## config.mk

```make
export PLATFORM = asap7
export DESIGN_NAME = hilo_muldiv_ctrl
export DESIGN_NICKNAME = d
export VERILOG_FILES = /design/src/rtl/hilo_pkg.sv /design/src/rtl/hilo_muldiv_ctrl_muldiv_iter_core.sv /design/src/rtl/hilo_muldiv_ctrl.sv
export SDC_FILE = /design/constraint.sdc
export NUM_CORES = 1
export LEC_CHECK = 0
export BUFFER_PORTS_ARGS = -buffer_cell BUFx2_ASAP7_75t_R
export CAP_MARGIN = 40
export CORE_UTILIZATION = 56
export CORNER = WC
export CTS_CLUSTER_DIAMETER = 5
export DETAILED_ROUTE_END_ITERATION = 10
export PLACE_DENSITY_LB_ADDON = 0.1
export SYNTH_ARGS = -nofsm -noshare
export SYNTH_HDL_FRONTEND = slang
export SYNTH_SLANG_ARGS = --single-unit
```

## constraint.sdc

```tcl
# times in ps, capacitances in fF
create_clock -name clk -period 1465 [get_ports clk]
set_input_delay 366.25 -clock clk [delete_from_list [all_inputs] [get_ports clk]]
set_output_delay 366.25 -clock clk [all_outputs]
set_load 1 [all_outputs]
```

## src/rtl/hilo_pkg.sv

```systemverilog
// Shared definitions for the HI/LO multiply/divide sequencer: op encodings,
// sequencer states and fixed result constants.
package hilo_pkg;

    localparam int HILO_WIDTH = 32;

    localparam logic [2:0] OP_MULT  = 3'd0;
    localparam logic [2:0] OP_MULTU = 3'd1;
    localparam logic [2:0] OP_DIV   = 3'd2;
    localparam logic [2:0] OP_DIVU  = 3'd3;
    localparam logic [2:0] OP_MTHI  = 3'd4;
    localparam logic [2:0] OP_MTLO  = 3'd5;

    // LO value produced by a divide with a zero divisor
    localparam logic [31:0] DIVZERO_LO = 32'hFFFF_FFFF;

    typedef enum logic [1:0] {
        IDLE = 2'd0,
        CALC = 2'd1,
        SIGN = 2'd2,
        WB   = 2'd3
    } state_t;

    function automatic logic is_signed_op(input logic [2:0] op);
        return (op == OP_MULT) || (op == OP_DIV);
    endfunction

endpackage

```

## src/rtl/hilo_muldiv_ctrl_muldiv_iter_core.sv

```systemverilog
// Radix-2 iterative datapath: shift-add multiply and restoring divide on
// unsigned magnitudes, one bit per step_i cycle.
module muldiv_iter_core
    import hilo_pkg::*;
#(
    parameter int WIDTH = HILO_WIDTH
) (
    input  logic             clk,
    input  logic             rst,
    input  logic             load_i,
    input  logic             step_i,
    input  logic             div_mode_i,
    input  logic [WIDTH-1:0] a_i,
    input  logic [WIDTH-1:0] b_i,
    output logic [WIDTH-1:0] hi_o,
    output logic [WIDTH-1:0] lo_o
);

    // hi: product accumulator / partial remainder
    // lo: multiplier shifting out / dividend shifting out, quotient shifting in
    logic [WIDTH-1:0] hi_q, hi_d;
    logic [WIDTH-1:0] lo_q, lo_d;
    logic [WIDTH-1:0] b_q, b_d;

    logic [WIDTH:0]   add_sum;
    logic [WIDTH:0]   shifted;
    logic [WIDTH-1:0] sub_diff;
    logic             sub_ok;

    always_comb begin
        hi_d     = hi_q;
        lo_d     = lo_q;
        b_d      = b_q;
        add_sum  = {1'b0, hi_q} + (lo_q[0] ? {1'b0, b_q} : {(WIDTH+1){1'b0}});
        shifted  = {hi_q, lo_q[WIDTH-1]};
        sub_ok   = shifted >= {1'b0, b_q};
        // when sub_ok the true difference is below b_q, so WIDTH bits suffice
        sub_diff = shifted[WIDTH-1:0] - b_q;

        if (load_i) begin
            hi_d = '0;
            lo_d = a_i;
            b_d  = b_i;
        end else if (step_i) begin
            if (div_mode_i) begin
                hi_d = sub_ok ? sub_diff : shifted[WIDTH-1:0];
                lo_d = {lo_q[WIDTH-2:0], sub_ok};
            end else begin
                hi_d = add_sum[WIDTH:1];
                lo_d = {add_sum[0], lo_q[WIDTH-1:1]};
            end
        end
    end

    always_ff @(posedge clk or posedge rst) begin
        if (rst) begin
            hi_q <= '0;
            lo_q <= '0;
            b_q  <= '0;
        end else begin
            hi_q <= hi_d;
            lo_q <= lo_d;
            b_q  <= b_d;
        end
    end

    assign hi_o = hi_q;
    assign lo_o = lo_q;

endmodule

```

## src/rtl/hilo_muldiv_ctrl.sv

```systemverilog
// HI/LO write sequencer: MULT/MULTU/DIV/DIVU/MTHI/MTLO with registered write pulses.
// Optional HILO_FAST_ZERO_EN: zero-operand multiplies and DIVU with rs<rt finish in one cycle.
module hilo_muldiv_ctrl
    import hilo_pkg::*;
#(
    parameter int WIDTH = HILO_WIDTH,
    parameter int ITERS = WIDTH
) (
    input  logic             clk,
    input  logic             rst,
    input  logic             start,
    input  logic [2:0]       op,
    input  logic [WIDTH-1:0] rs_val,
    input  logic [WIDTH-1:0] rt_val,
    output logic             busy,
    output logic             done,
    output logic [WIDTH-1:0] hi_in,
    output logic [WIDTH-1:0] lo_in,
    output logic             hi_w,
    output logic             lo_w
);

    localparam int CNT_W = (ITERS > 1) ? $clog2(ITERS) : 1;

    state_t           state_q, state_d;
    logic [CNT_W-1:0] cnt_q, cnt_d;
    logic             is_div_q, is_div_d;
    logic             q_neg_q, q_neg_d;
    logic             r_neg_q, r_neg_d;
    logic [WIDTH-1:0] res_hi_q, res_hi_d;
    logic [WIDTH-1:0] res_lo_q, res_lo_d;
    logic             wr_hi_q, wr_hi_d;
    logic             wr_lo_q, wr_lo_d;
    logic             busy_q, busy_d;
    logic             done_q, done_d;
    logic             hi_w_q, hi_w_d;
    logic             lo_w_q, lo_w_d;
    logic [WIDTH-1:0] hi_in_q, hi_in_d;
    logic [WIDTH-1:0] lo_in_q, lo_in_d;

    logic             core_load, core_step;
    logic [WIDTH-1:0] core_hi, core_lo;
    logic [WIDTH-1:0] rs_mag, rt_mag;
    logic             op_signed;
    logic             fast_mul, fast_divu;
    logic [2*WIDTH-1:0] prod_mag, prod_neg;

`ifdef HILO_FAST_ZERO_EN
    assign fast_mul  = (rs_val == '0) || (rt_val == '0);
    assign fast_divu = rs_val < rt_val;
`else
    assign fast_mul  = 1'b0;
    assign fast_divu = 1'b0;
`endif

    assign op_signed = is_signed_op(op);
    assign rs_mag    = (op_signed && rs_val[WIDTH-1]) ? -rs_val : rs_val;
    assign rt_mag    = (op_signed && rt_val[WIDTH-1]) ? -rt_val : rt_val;
    assign prod_mag  = {core_hi, core_lo};
    assign prod_neg  = -prod_mag;

    muldiv_iter_core #(
        .WIDTH (WIDTH)
    ) u_core (
        .clk        (clk),
        .rst        (rst),
        .load_i     (core_load),
        .step_i     (core_step),
        .div_mode_i (is_div_q),
        .a_i        (rs_mag),
        .b_i        (rt_mag),
        .hi_o       (core_hi),
        .lo_o       (core_lo)
    );

    always_comb begin
        state_d   = state_q;
        cnt_d     = cnt_q;
        is_div_d  = is_div_q;
        q_neg_d   = q_neg_q;
        r_neg_d   = r_neg_q;
        res_hi_d  = res_hi_q;
        res_lo_d  = res_lo_q;
        wr_hi_d   = wr_hi_q;
        wr_lo_d   = wr_lo_q;
        busy_d    = (state_q != IDLE);
        done_d    = 1'b0;
        hi_w_d    = 1'b0;
        lo_w_d    = 1'b0;
        hi_in_d   = hi_in_q;
        lo_in_d   = lo_in_q;
        core_load = 1'b0;
        core_step = 1'b0;

        case (state_q)
            IDLE: begin
                // busy_q still covers the WB output cycle after the state returns here
                if (start && !busy_q) begin
                    case (op)
                        OP_MULT, OP_MULTU: begin
                            wr_hi_d = 1'b1;
                            wr_lo_d = 1'b1;
                            if (fast_mul) begin
                                res_hi_d = '0;
                                res_lo_d = '0;
                                state_d  = WB;
                            end else begin
                                core_load = 1'b1;
                                is_div_d  = 1'b0;
                                q_neg_d   = op_signed & (rs_val[WIDTH-1] ^ rt_val[WIDTH-1]);
                                r_neg_d   = 1'b0;
                                cnt_d     = '0;
                                state_d   = CALC;
                            end
                        end
                        OP_DIV, OP_DIVU: begin
                            wr_hi_d = 1'b1;
                            wr_lo_d = 1'b1;
                            if (rt_val == '0) begin
                                res_hi_d = rs_val;
                                res_lo_d = WIDTH'(DIVZERO_LO);
                                state_d  = WB;
                            end else if (op == OP_DIVU && fast_divu) begin
                                res_hi_d = rs_val;
                                res_lo_d = '0;
                                state_d  = WB;
                            end else begin
                                core_load = 1'b1;
                                is_div_d  = 1'b1;
                                q_neg_d   = op_signed & (rs_val[WIDTH-1] ^ rt_val[WIDTH-1]);
                                r_neg_d   = op_signed & rs_val[WIDTH-1];
                                cnt_d     = '0;
                                state_d   = CALC;
                            end
                        end
                        OP_MTHI: begin
                            res_hi_d = rs_val;
                            wr_hi_d  = 1'b1;
                            wr_lo_d  = 1'b0;
                            state_d  = WB;
                        end
                        OP_MTLO: begin
                            res_lo_d = rs_val;
                            wr_hi_d  = 1'b0;
                            wr_lo_d  = 1'b1;
                            state_d  = WB;
                        end
                        default: ;
                    endcase
                end
            end
            CALC: begin
                core_step = 1'b1;
                cnt_d     = cnt_q + 1'b1;
                if (cnt_q == CNT_W'(ITERS - 1)) begin
                    cnt_d   = '0;
                    state_d = SIGN;
                end
            end
            SIGN: begin
                if (is_div_q) begin
                    res_hi_d = r_neg_q ? -core_hi : core_hi;
                    res_lo_d = q_neg_q ? -core_lo : core_lo;
                end else begin
                    {res_hi_d, res_lo_d} = q_neg_q ? prod_neg : prod_mag;
                end
                state_d = WB;
            end
            WB: begin
                done_d  = 1'b1;
                hi_w_d  = wr_hi_q;
                lo_w_d  = wr_lo_q;
                hi_in_d = wr_hi_q ? res_hi_q : hi_in_q;
                lo_in_d = wr_lo_q ? res_lo_q : lo_in_q;
                state_d = IDLE;
            end
            default: state_d = IDLE;
        endcase
    end

    always_ff @(posedge clk or posedge rst) begin
        if (rst) begin
            state_q  <= IDLE;
            cnt_q    <= '0;
            is_div_q <= 1'b0;
            q_neg_q  <= 1'b0;
            r_neg_q  <= 1'b0;
            res_hi_q <= '0;
            res_lo_q <= '0;
            wr_hi_q  <= 1'b0;
            wr_lo_q  <= 1'b0;
            busy_q   <= 1'b0;
            done_q   <= 1'b0;
            hi_w_q   <= 1'b0;
            lo_w_q   <= 1'b0;
            hi_in_q  <= '0;
            lo_in_q  <= '0;
        end else begin
            state_q  <= state_d;
            cnt_q    <= cnt_d;
            is_div_q <= is_div_d;
            q_neg_q  <= q_neg_d;
            r_neg_q  <= r_neg_d;
            res_hi_q <= res_hi_d;
            res_lo_q <= res_lo_d;
            wr_hi_q  <= wr_hi_d;
            wr_lo_q  <= wr_lo_d;
            busy_q   <= busy_d;
            done_q   <= done_d;
            hi_w_q   <= hi_w_d;
            lo_w_q   <= lo_w_d;
            hi_in_q  <= hi_in_d;
            lo_in_q  <= lo_in_d;
        end
    end

    assign busy  = busy_q;
    assign done  = done_q;
    assign hi_w  = hi_w_q;
    assign lo_w  = lo_w_q;
    assign hi_in = hi_in_q;
    assign lo_in = lo_in_q;

endmodule

```

==> results.md, run 1 <==
- WS Path Type: in -> reg
- Worst-Margin Slew: 339 ps
- Ports: 138
- CTS Hold Buffers Added: 0
- Highest net fanout along the worst path: 31
- Nets: 2,701
- Initial core utilization: 0.565
- Pins over their slew limit: 22
- GRT Overall Usage: 0.143
- R2r startpoint: u_core.lo_o[0]
- Setup bufs post-CTS: 0
- Slew HR: -0.0587
- Core ar.: 543 um2
- Reg area: 91.0 um2
- Share of cells above drive strength 1: 0.410
- Skew-Pair Late Insertion Delay: 134 ps
- Final setup margin: 400 ps
- # DRC: 0
- Syn Area/Cell: 0.129 um2
- M3 WL: 3960 um
- CTS buffer count: 42
- Worst-path clk slew: 16 ps
- Req. time, crit path: 1580 ps
- Worst EP arrival: 1181 ps
- Area Growth Syn to Fin: 10.3%
- Reg2reg path depth: 13
- Final Hold Fails: 0
- Mapped Area: 307 um2
- Reg2reg setup slack: 502 ps
- Hold path depth: 1
- First-pass GRT wire length: 11,700 um
- Antenna cells: 0
- Final Skew: 13.6 ps
- Wire length on M4: 870 um
- 1st-pass router iterations: 4
- Register bit total from synthesis: 240
- Clock Tree Buf Depth: 3
- Worst hold start: res_lo_q[25]
- Largest net degree at the start of global routing: 85
- Starting DRT DRC Count: 686
- Fin crit period: 1065 ps
- Synth Flop Type: DFFASRHQNx1
- Multi-input logic area: 194 um2
- Final count of negative-setup-slack endpoints: 0
- DIE WIDTH: 25.4 um
- Worst r2r dst: u_core.hi_o[31]
- Global route overflow: 0
- PortBufs: 137
- Endpoint kind of the worst setup timing path: register
- Post-detailed-route wirelength per cell: 2.76 um
- PD cells: 5010 mW/mm2
- Root buf cell: BUFx8
- CP Launch Type: input pin
- Fin Hold WS: 87.2 ps
- Clock tree from TritonCTS: done
- Die height: 25.4 um
- Final setup TNS: 0 ps
- Leakage power: 3470 nW
- Endpoint, Worst Hold: res_lo_q[25]
- CTS H-Tree Depth: 2
- Number of global-route vias before repair: 20,900
- RSZ-0062 raised after global routing: false
- Setup WS pre-CTS: 284 ps
- Synth cell types: 41
- WL M2: 2760 um
- Die ar.: 646 um2
- Async set-or-reset flop fraction in the synthesized netlist: 1.00
- Failing checks: max-slew violations
- Max-cap violation count: 0
- Tcrit/Tclk final: 0.727
- Worst-case vdd ir drop: 1.70 mV
- Status: complete, but fails checks
- Seq/Total Area, Yosys: 0.296
- Hold WC Path Type: reg -> reg
- Fillers: 2,917
- Row count: 86
- Final HPWL DP: 5870 um
- Final wirelength: 7830 um
- Warnings from Yosys: 1
- Via Count: 23,900
- Via density: 8.42
- Routed Antenna Nets: 0
- Post-CTS sizing: 0
- Fmax: 0.939 GHz
- Clock sink count: 240
- Synthesized instance count: 2,377
- Global placer's final weighted congestion: 0.635
==> power breakdown <==
part	switching (mW)	internal [mW]
Clock	0.0895	0.171
Sequential	0.123	0.267
Combinational	0.465	0.579
==> kinds of logic (layout without fill, tap and decap cells) <==
logic type	count (synthesis)	count (layout)	share of synthesized area
buf+inv	372	418	0.0710
flops	240	240	0.296
other cells	1	240	0.000142
fa+ha+maj	29	29	0.0129
compound gates	734	734	0.267
simple gates	742	742	0.217
xor+xnor	259	259	0.135
==> cell usage after synthesis, drive strengths merged, types with 6 or more instances <==
| library cell | instances | share of area |
|---|---|---|
| DFFASRHQN | 240 | 0.30 |
| XNOR2 | 214 | 0.11 |
| OA21 | 207 | 0.069 |
| AO21 | 195 | 0.056 |
| BUF | 190 | 0.045 |
| INV | 182 | 0.026 |
| NAND2 | 162 | 0.046 |
| AND2 | 160 | 0.046 |
| AND3 | 93 | 0.026 |
| OA211 | 83 | 0.032 |
| OR3 | 80 | 0.023 |
| NOR2 | 77 | 0.022 |
| OR2 | 77 | 0.022 |
| AOI21 | 56 | 0.021 |
| AND4 | 50 | 0.017 |
| AO32 | 45 | 0.017 |
| XOR2 | 45 | 0.024 |
| OAI21 | 40 | 0.015 |
| MAJ | 27 | 0.012 |
| AO221 | 21 | 0.010 |
| OR4 | 20 | 0.0066 |
| AOI22 | 19 | 0.0090 |
| AO22 | 17 | 0.0073 |
| AND5 | 13 | 0.0049 |
| AO222 | 13 | 0.0074 |
| OA31 | 10 | 0.0071 |
| OAI22 | 7 | 0.0033 |
| OR5 | 6 | 0.0023 |
==> worst max-delay path, stage by stage <==
cell	delay, ps
BUFx2	37
OR5x1	87
OR3x1	74
OR3x1	71
NOR2x1	38
AO21x1	68
OR2x2	83
AND2x2	119
BUFx2	143
AOI22x1	42
OA21x2	38
==> registers in the layout, indices dropped and copies added, names as in the netlist, 2 cells and up <==
name	cells
cnt_q	5
hi_in	32
lo_in	32
res_hi_q	32
res_lo_q	32
state_q	2
u_core.b_q	32
u_core.hi_o	32
u_core.lo_o	32
==> worst max path at each step <==
| stage | startpoint | to | slack, ps | cells past startpoint |
|---|---|---|---|---|
| after floorplan | rs_val[4] | u_core.lo_o[31] | 437 | 11 |
| after global placement | rt_val[0] | u_core.lo_o[19] | 296 | 11 |
| after detailed placement | rt_val[0] | u_core.lo_o[21] | 284 | 11 |
| after CTS | rt_val[0] | u_core.lo_o[21] | 414 | 11 |
| after global routing | rt_val[0] | u_core.lo_o[21] | 386 | 11 |
| final | rt_val[0] | u_core.lo_o[21] | 400 | 11 |
==> metal layers <==
layer	part of all wire	track usage	up-vias
M1	-	-	8522
M2	0.35	0.333	13500
M3	0.51	0.303	1700
M4	0.11	0.0277	167
M6	0.00013	0.0000971	2
M5	0.028	0.0293	2
M7	0.0015	0.00200	-
==> cells in the final DEF (no fill, tap or decap), types with 4 or more instances in the layout <==
cell type,netlist,final
DFFASRHQNx1,240,240
TIEHIx1,1,240
XNOR2x2,214,214
OA21x2,207,207
AO21x1,195,195
INVx1,182,178
NAND2x1,162,162
AND2x2,160,160
BUFx2,190,153
AND3x1,93,93
OA211x2,83,83
OR3x1,80,80
OR2x2,77,77
NOR2x1,77,77
AOI21x1,56,56
AND4x1,50,50
XOR2x2,45,45
AO32x1,45,45
OAI21x1,40,40
BUFx16f,0,38
MAJx2,27,27
OR4x1,20,20
AO221x1,20,20
AOI22x1,19,19
AO22x1,17,17
AND5x1,13,13
AO222x2,13,13
OA31x2,10,10
INVx3,0,7
OAI22x1,7,7
OR5x1,6,6
BUFx8,0,6
INVx4,0,6
OA22x2,5,5
AOI221x1,5,5
BUFx10,0,5
BUFx3,0,5
AO211x2,4,4
INVx6,0,4
==> layout make-up <==
type | instances | share of cell area
tap | 172 | 0.0148
timing repair buffer | 159 | 0.0350
inverter | 182 | 0.0239
sequential | 240 | 0.269
clock buffer | 52 | 0.0427
clock inverter | 25 | 0.0107
tie | 240 | 0.0310
multi-input combinational | 1764 | 0.573
==> stage by stage <==
step                cell area (um2)  cells   util  power, mW
floorplan                       317   2616      -       1.30
CTS                             339   2834  0.624       1.69
global route                    339   2834  0.624       1.75
detailed placement              321   2757  0.591       1.42
global placement                321   2757  0.591       1.41
finish                          339   2834  0.624       1.70
Power figures use the tool's default switching activity.
==> run 2, diff against run 1 <==
==> constraint.sdc (replaced) <==
# times in ps, capacitances in fF
create_clock -name clk -period 880 [get_ports clk]
set_input_delay 220 -clock clk [delete_from_list [all_inputs] [get_ports clk]]
set_output_delay 220 -clock clk [all_outputs]
set_load 1 [all_outputs]
==> results.md, run 2 (synthesized netlist as in run 1, its figures left out) <==
- Global placer's final weighted congestion: 0.626
- Share of cells above drive strength 1: 0.429
- Clock sink count: 240
- Worst-path clk slew: 15 ps
- Routed Antenna Nets: 0
- Req. time, crit path: 974 ps
- Via density: 8.28
- Nets: 2,788
- M3 WL: 3970 um
- Root buf cell: BUFx8
- CTS H-Tree Depth: 2
- Max-cap violation count: 0
- Failing checks: max-slew violations
- Final HPWL DP: 6110 um
- Die ar.: 646 um2
- # DRC: 0
- Final setup TNS: 0 ps
- Global route overflow: 0
- PD cells: 8280 mW/mm2
- Final count of negative-setup-slack endpoints: 0
- RSZ-0062 raised after global routing: false
- Area Growth Syn to Fin: 12.4%
- Core ar.: 543 um2
- Most frequent cells in the layout: 240 x DFFASRHQNx1, 240 x TIEHIx1, 233 x BUFx2, 214 x XNOR2x2, 207 x OA21x2
- Starting DRT DRC Count: 646
- Die height: 25.4 um
- Setup bufs post-CTS: 0
- Largest stage delay on the critical path: 139 ps
- CP Launch Type: register
- Post-CTS sizing: 0
- Worst EP arrival: 909 ps
- Clock tree from TritonCTS: done
- Final Skew: 14.3 ps
- Endpoint kind of the worst setup timing path: register
- Initial core utilization: 0.565
- Fin crit period: 815 ps
- Row count: 86
- WL M2: 2680 um
- DIE WIDTH: 25.4 um
- CTS Hold Buffers Added: 0
- Leakage power: 3590 nW
- Slowest cell on the critical path: DFFASRHQNx1
- PortBufs: 137
- CTS buffer count: 43
- Tcrit/Tclk final: 0.926
- Worst-case vdd ir drop: 2.43 mV
- WS Path Type: reg -> reg
- Slew HR: -0.0124
- Worst-Margin Slew: 324 ps
- Final Hold Fails: 0
- Ports: 138
- Fin util: 0.636
- Antenna cells: 0
- Skew-Pair Late Insertion Delay: 139 ps
- Post-detailed-route wirelength per cell: 2.73 um
- Fmax: 1.23 GHz
- GRT Overall Usage: 0.146
- Hold WC Path Type: reg -> reg
- CP dominant cell by count: AND5x1
- 1st-pass router iterations: 6
- First-pass GRT wire length: 11,900 um
- Via Count: 24,200
- Wire length on M4: 1010 um
- Status: complete, but fails checks
- Power Total: 2.86 mW
- Largest net degree at the start of global routing: 82
- Highest net fanout along the worst path: 10
- Number of global-route vias before repair: 21,500
- Pins over their slew limit: 12
- Clock Tree Buf Depth: 3
- Final wirelength: 7960 um
- Critical-path cell list: AND5x1 -> AND5x1 -> AND2x2 -> AND4x1 -> AND5x1 -> OR2x2 -> OA21x2 -> XNOR2x2 -> OA211x2 -> AOI21x1
-- run 2: changes by cell type in the layout (fill, tap and decap cells not counted), moves of 3 or more --
| cell | change |
|---|---|
| BUFx2 | +80 |
| BUFx5 | +6 |
| BUFx8 | +3 |
| INVx3 | +3 |
| INVx4 | -3 |
-- run 2: path summary, 6_finish.rpt --
check / start / end / slack [ps] / cells after the start
hold / removal: wr_lo_q / wr_lo_q / 86 / 1
setup reg to reg: u_core.lo_o[0] / res_hi_q[16] / 65 / 10
max in group asynchronous: rst / res_lo_q[27] / 527 / 3
hold reg to reg: wr_lo_q / wr_lo_q / 86 / 1
setup / recovery: u_core.lo_o[0] / res_hi_q[16] / 65 / 10
min in group asynchronous: rst / u_core.b_q[27] / 119 / 2
-- run 2: layer usage --
metal | part of all wire | track usage | vias to the layer above
M1 | - | - | 8696
M2 | 0.34 | 0.329 | 13400
M3 | 0.50 | 0.307 | 1838
M4 | 0.13 | 0.0346 | 215
M5 | 0.038 | 0.0376 | 0
M6 | 0 | 0 | 0
M7 | 0 | 0 | -
-- run 2: cell type report --
class,instances,area [um2]
clock buffers,55,14.9
clock inverters,23,2.93
fillers,2937,198
inverters,182,8.09
multi-input cells,1764,194
flip-flops and latches,240,91.0
well taps,172,5.02
tie cells,240,10.5
repair buffers,245,18.5
-- run 2: power by group --
part           total (mW)  leakage, nW  internal [mW]  switching [mW]
clock network       0.437          359          0.289           0.147
logic                1.84         2610          0.983           0.851
registers           0.583          618          0.445           0.137
total                2.86         3590           1.72            1.13
-- run 2: metrics by stage --
stage / cell area, um2 / std cells / hold WS, ps / setup slack, ps
final: 345 / 2921 / 86.3 / 65.4
after floorplan: 318 / 2616 / 81.6 / 0.947
after global placement: 327 / 2843 / 85.4 / 3.63
after detailed placement: 327 / 2843 / 85.3 / 4.54
after CTS: 345 / 2921 / 86.3 / 76.2
after global routing: 345 / 2921 / 88.9 / 51.4
-- run 2: critical path, delay by kind of cell (launching register included) --
kind	cells	cell delay (ps)
AND/OR/NAND/NOR	6	465
flip-flops	1	139
XOR/XNOR	1	55
AO/OA/AOI/OAI	3	108
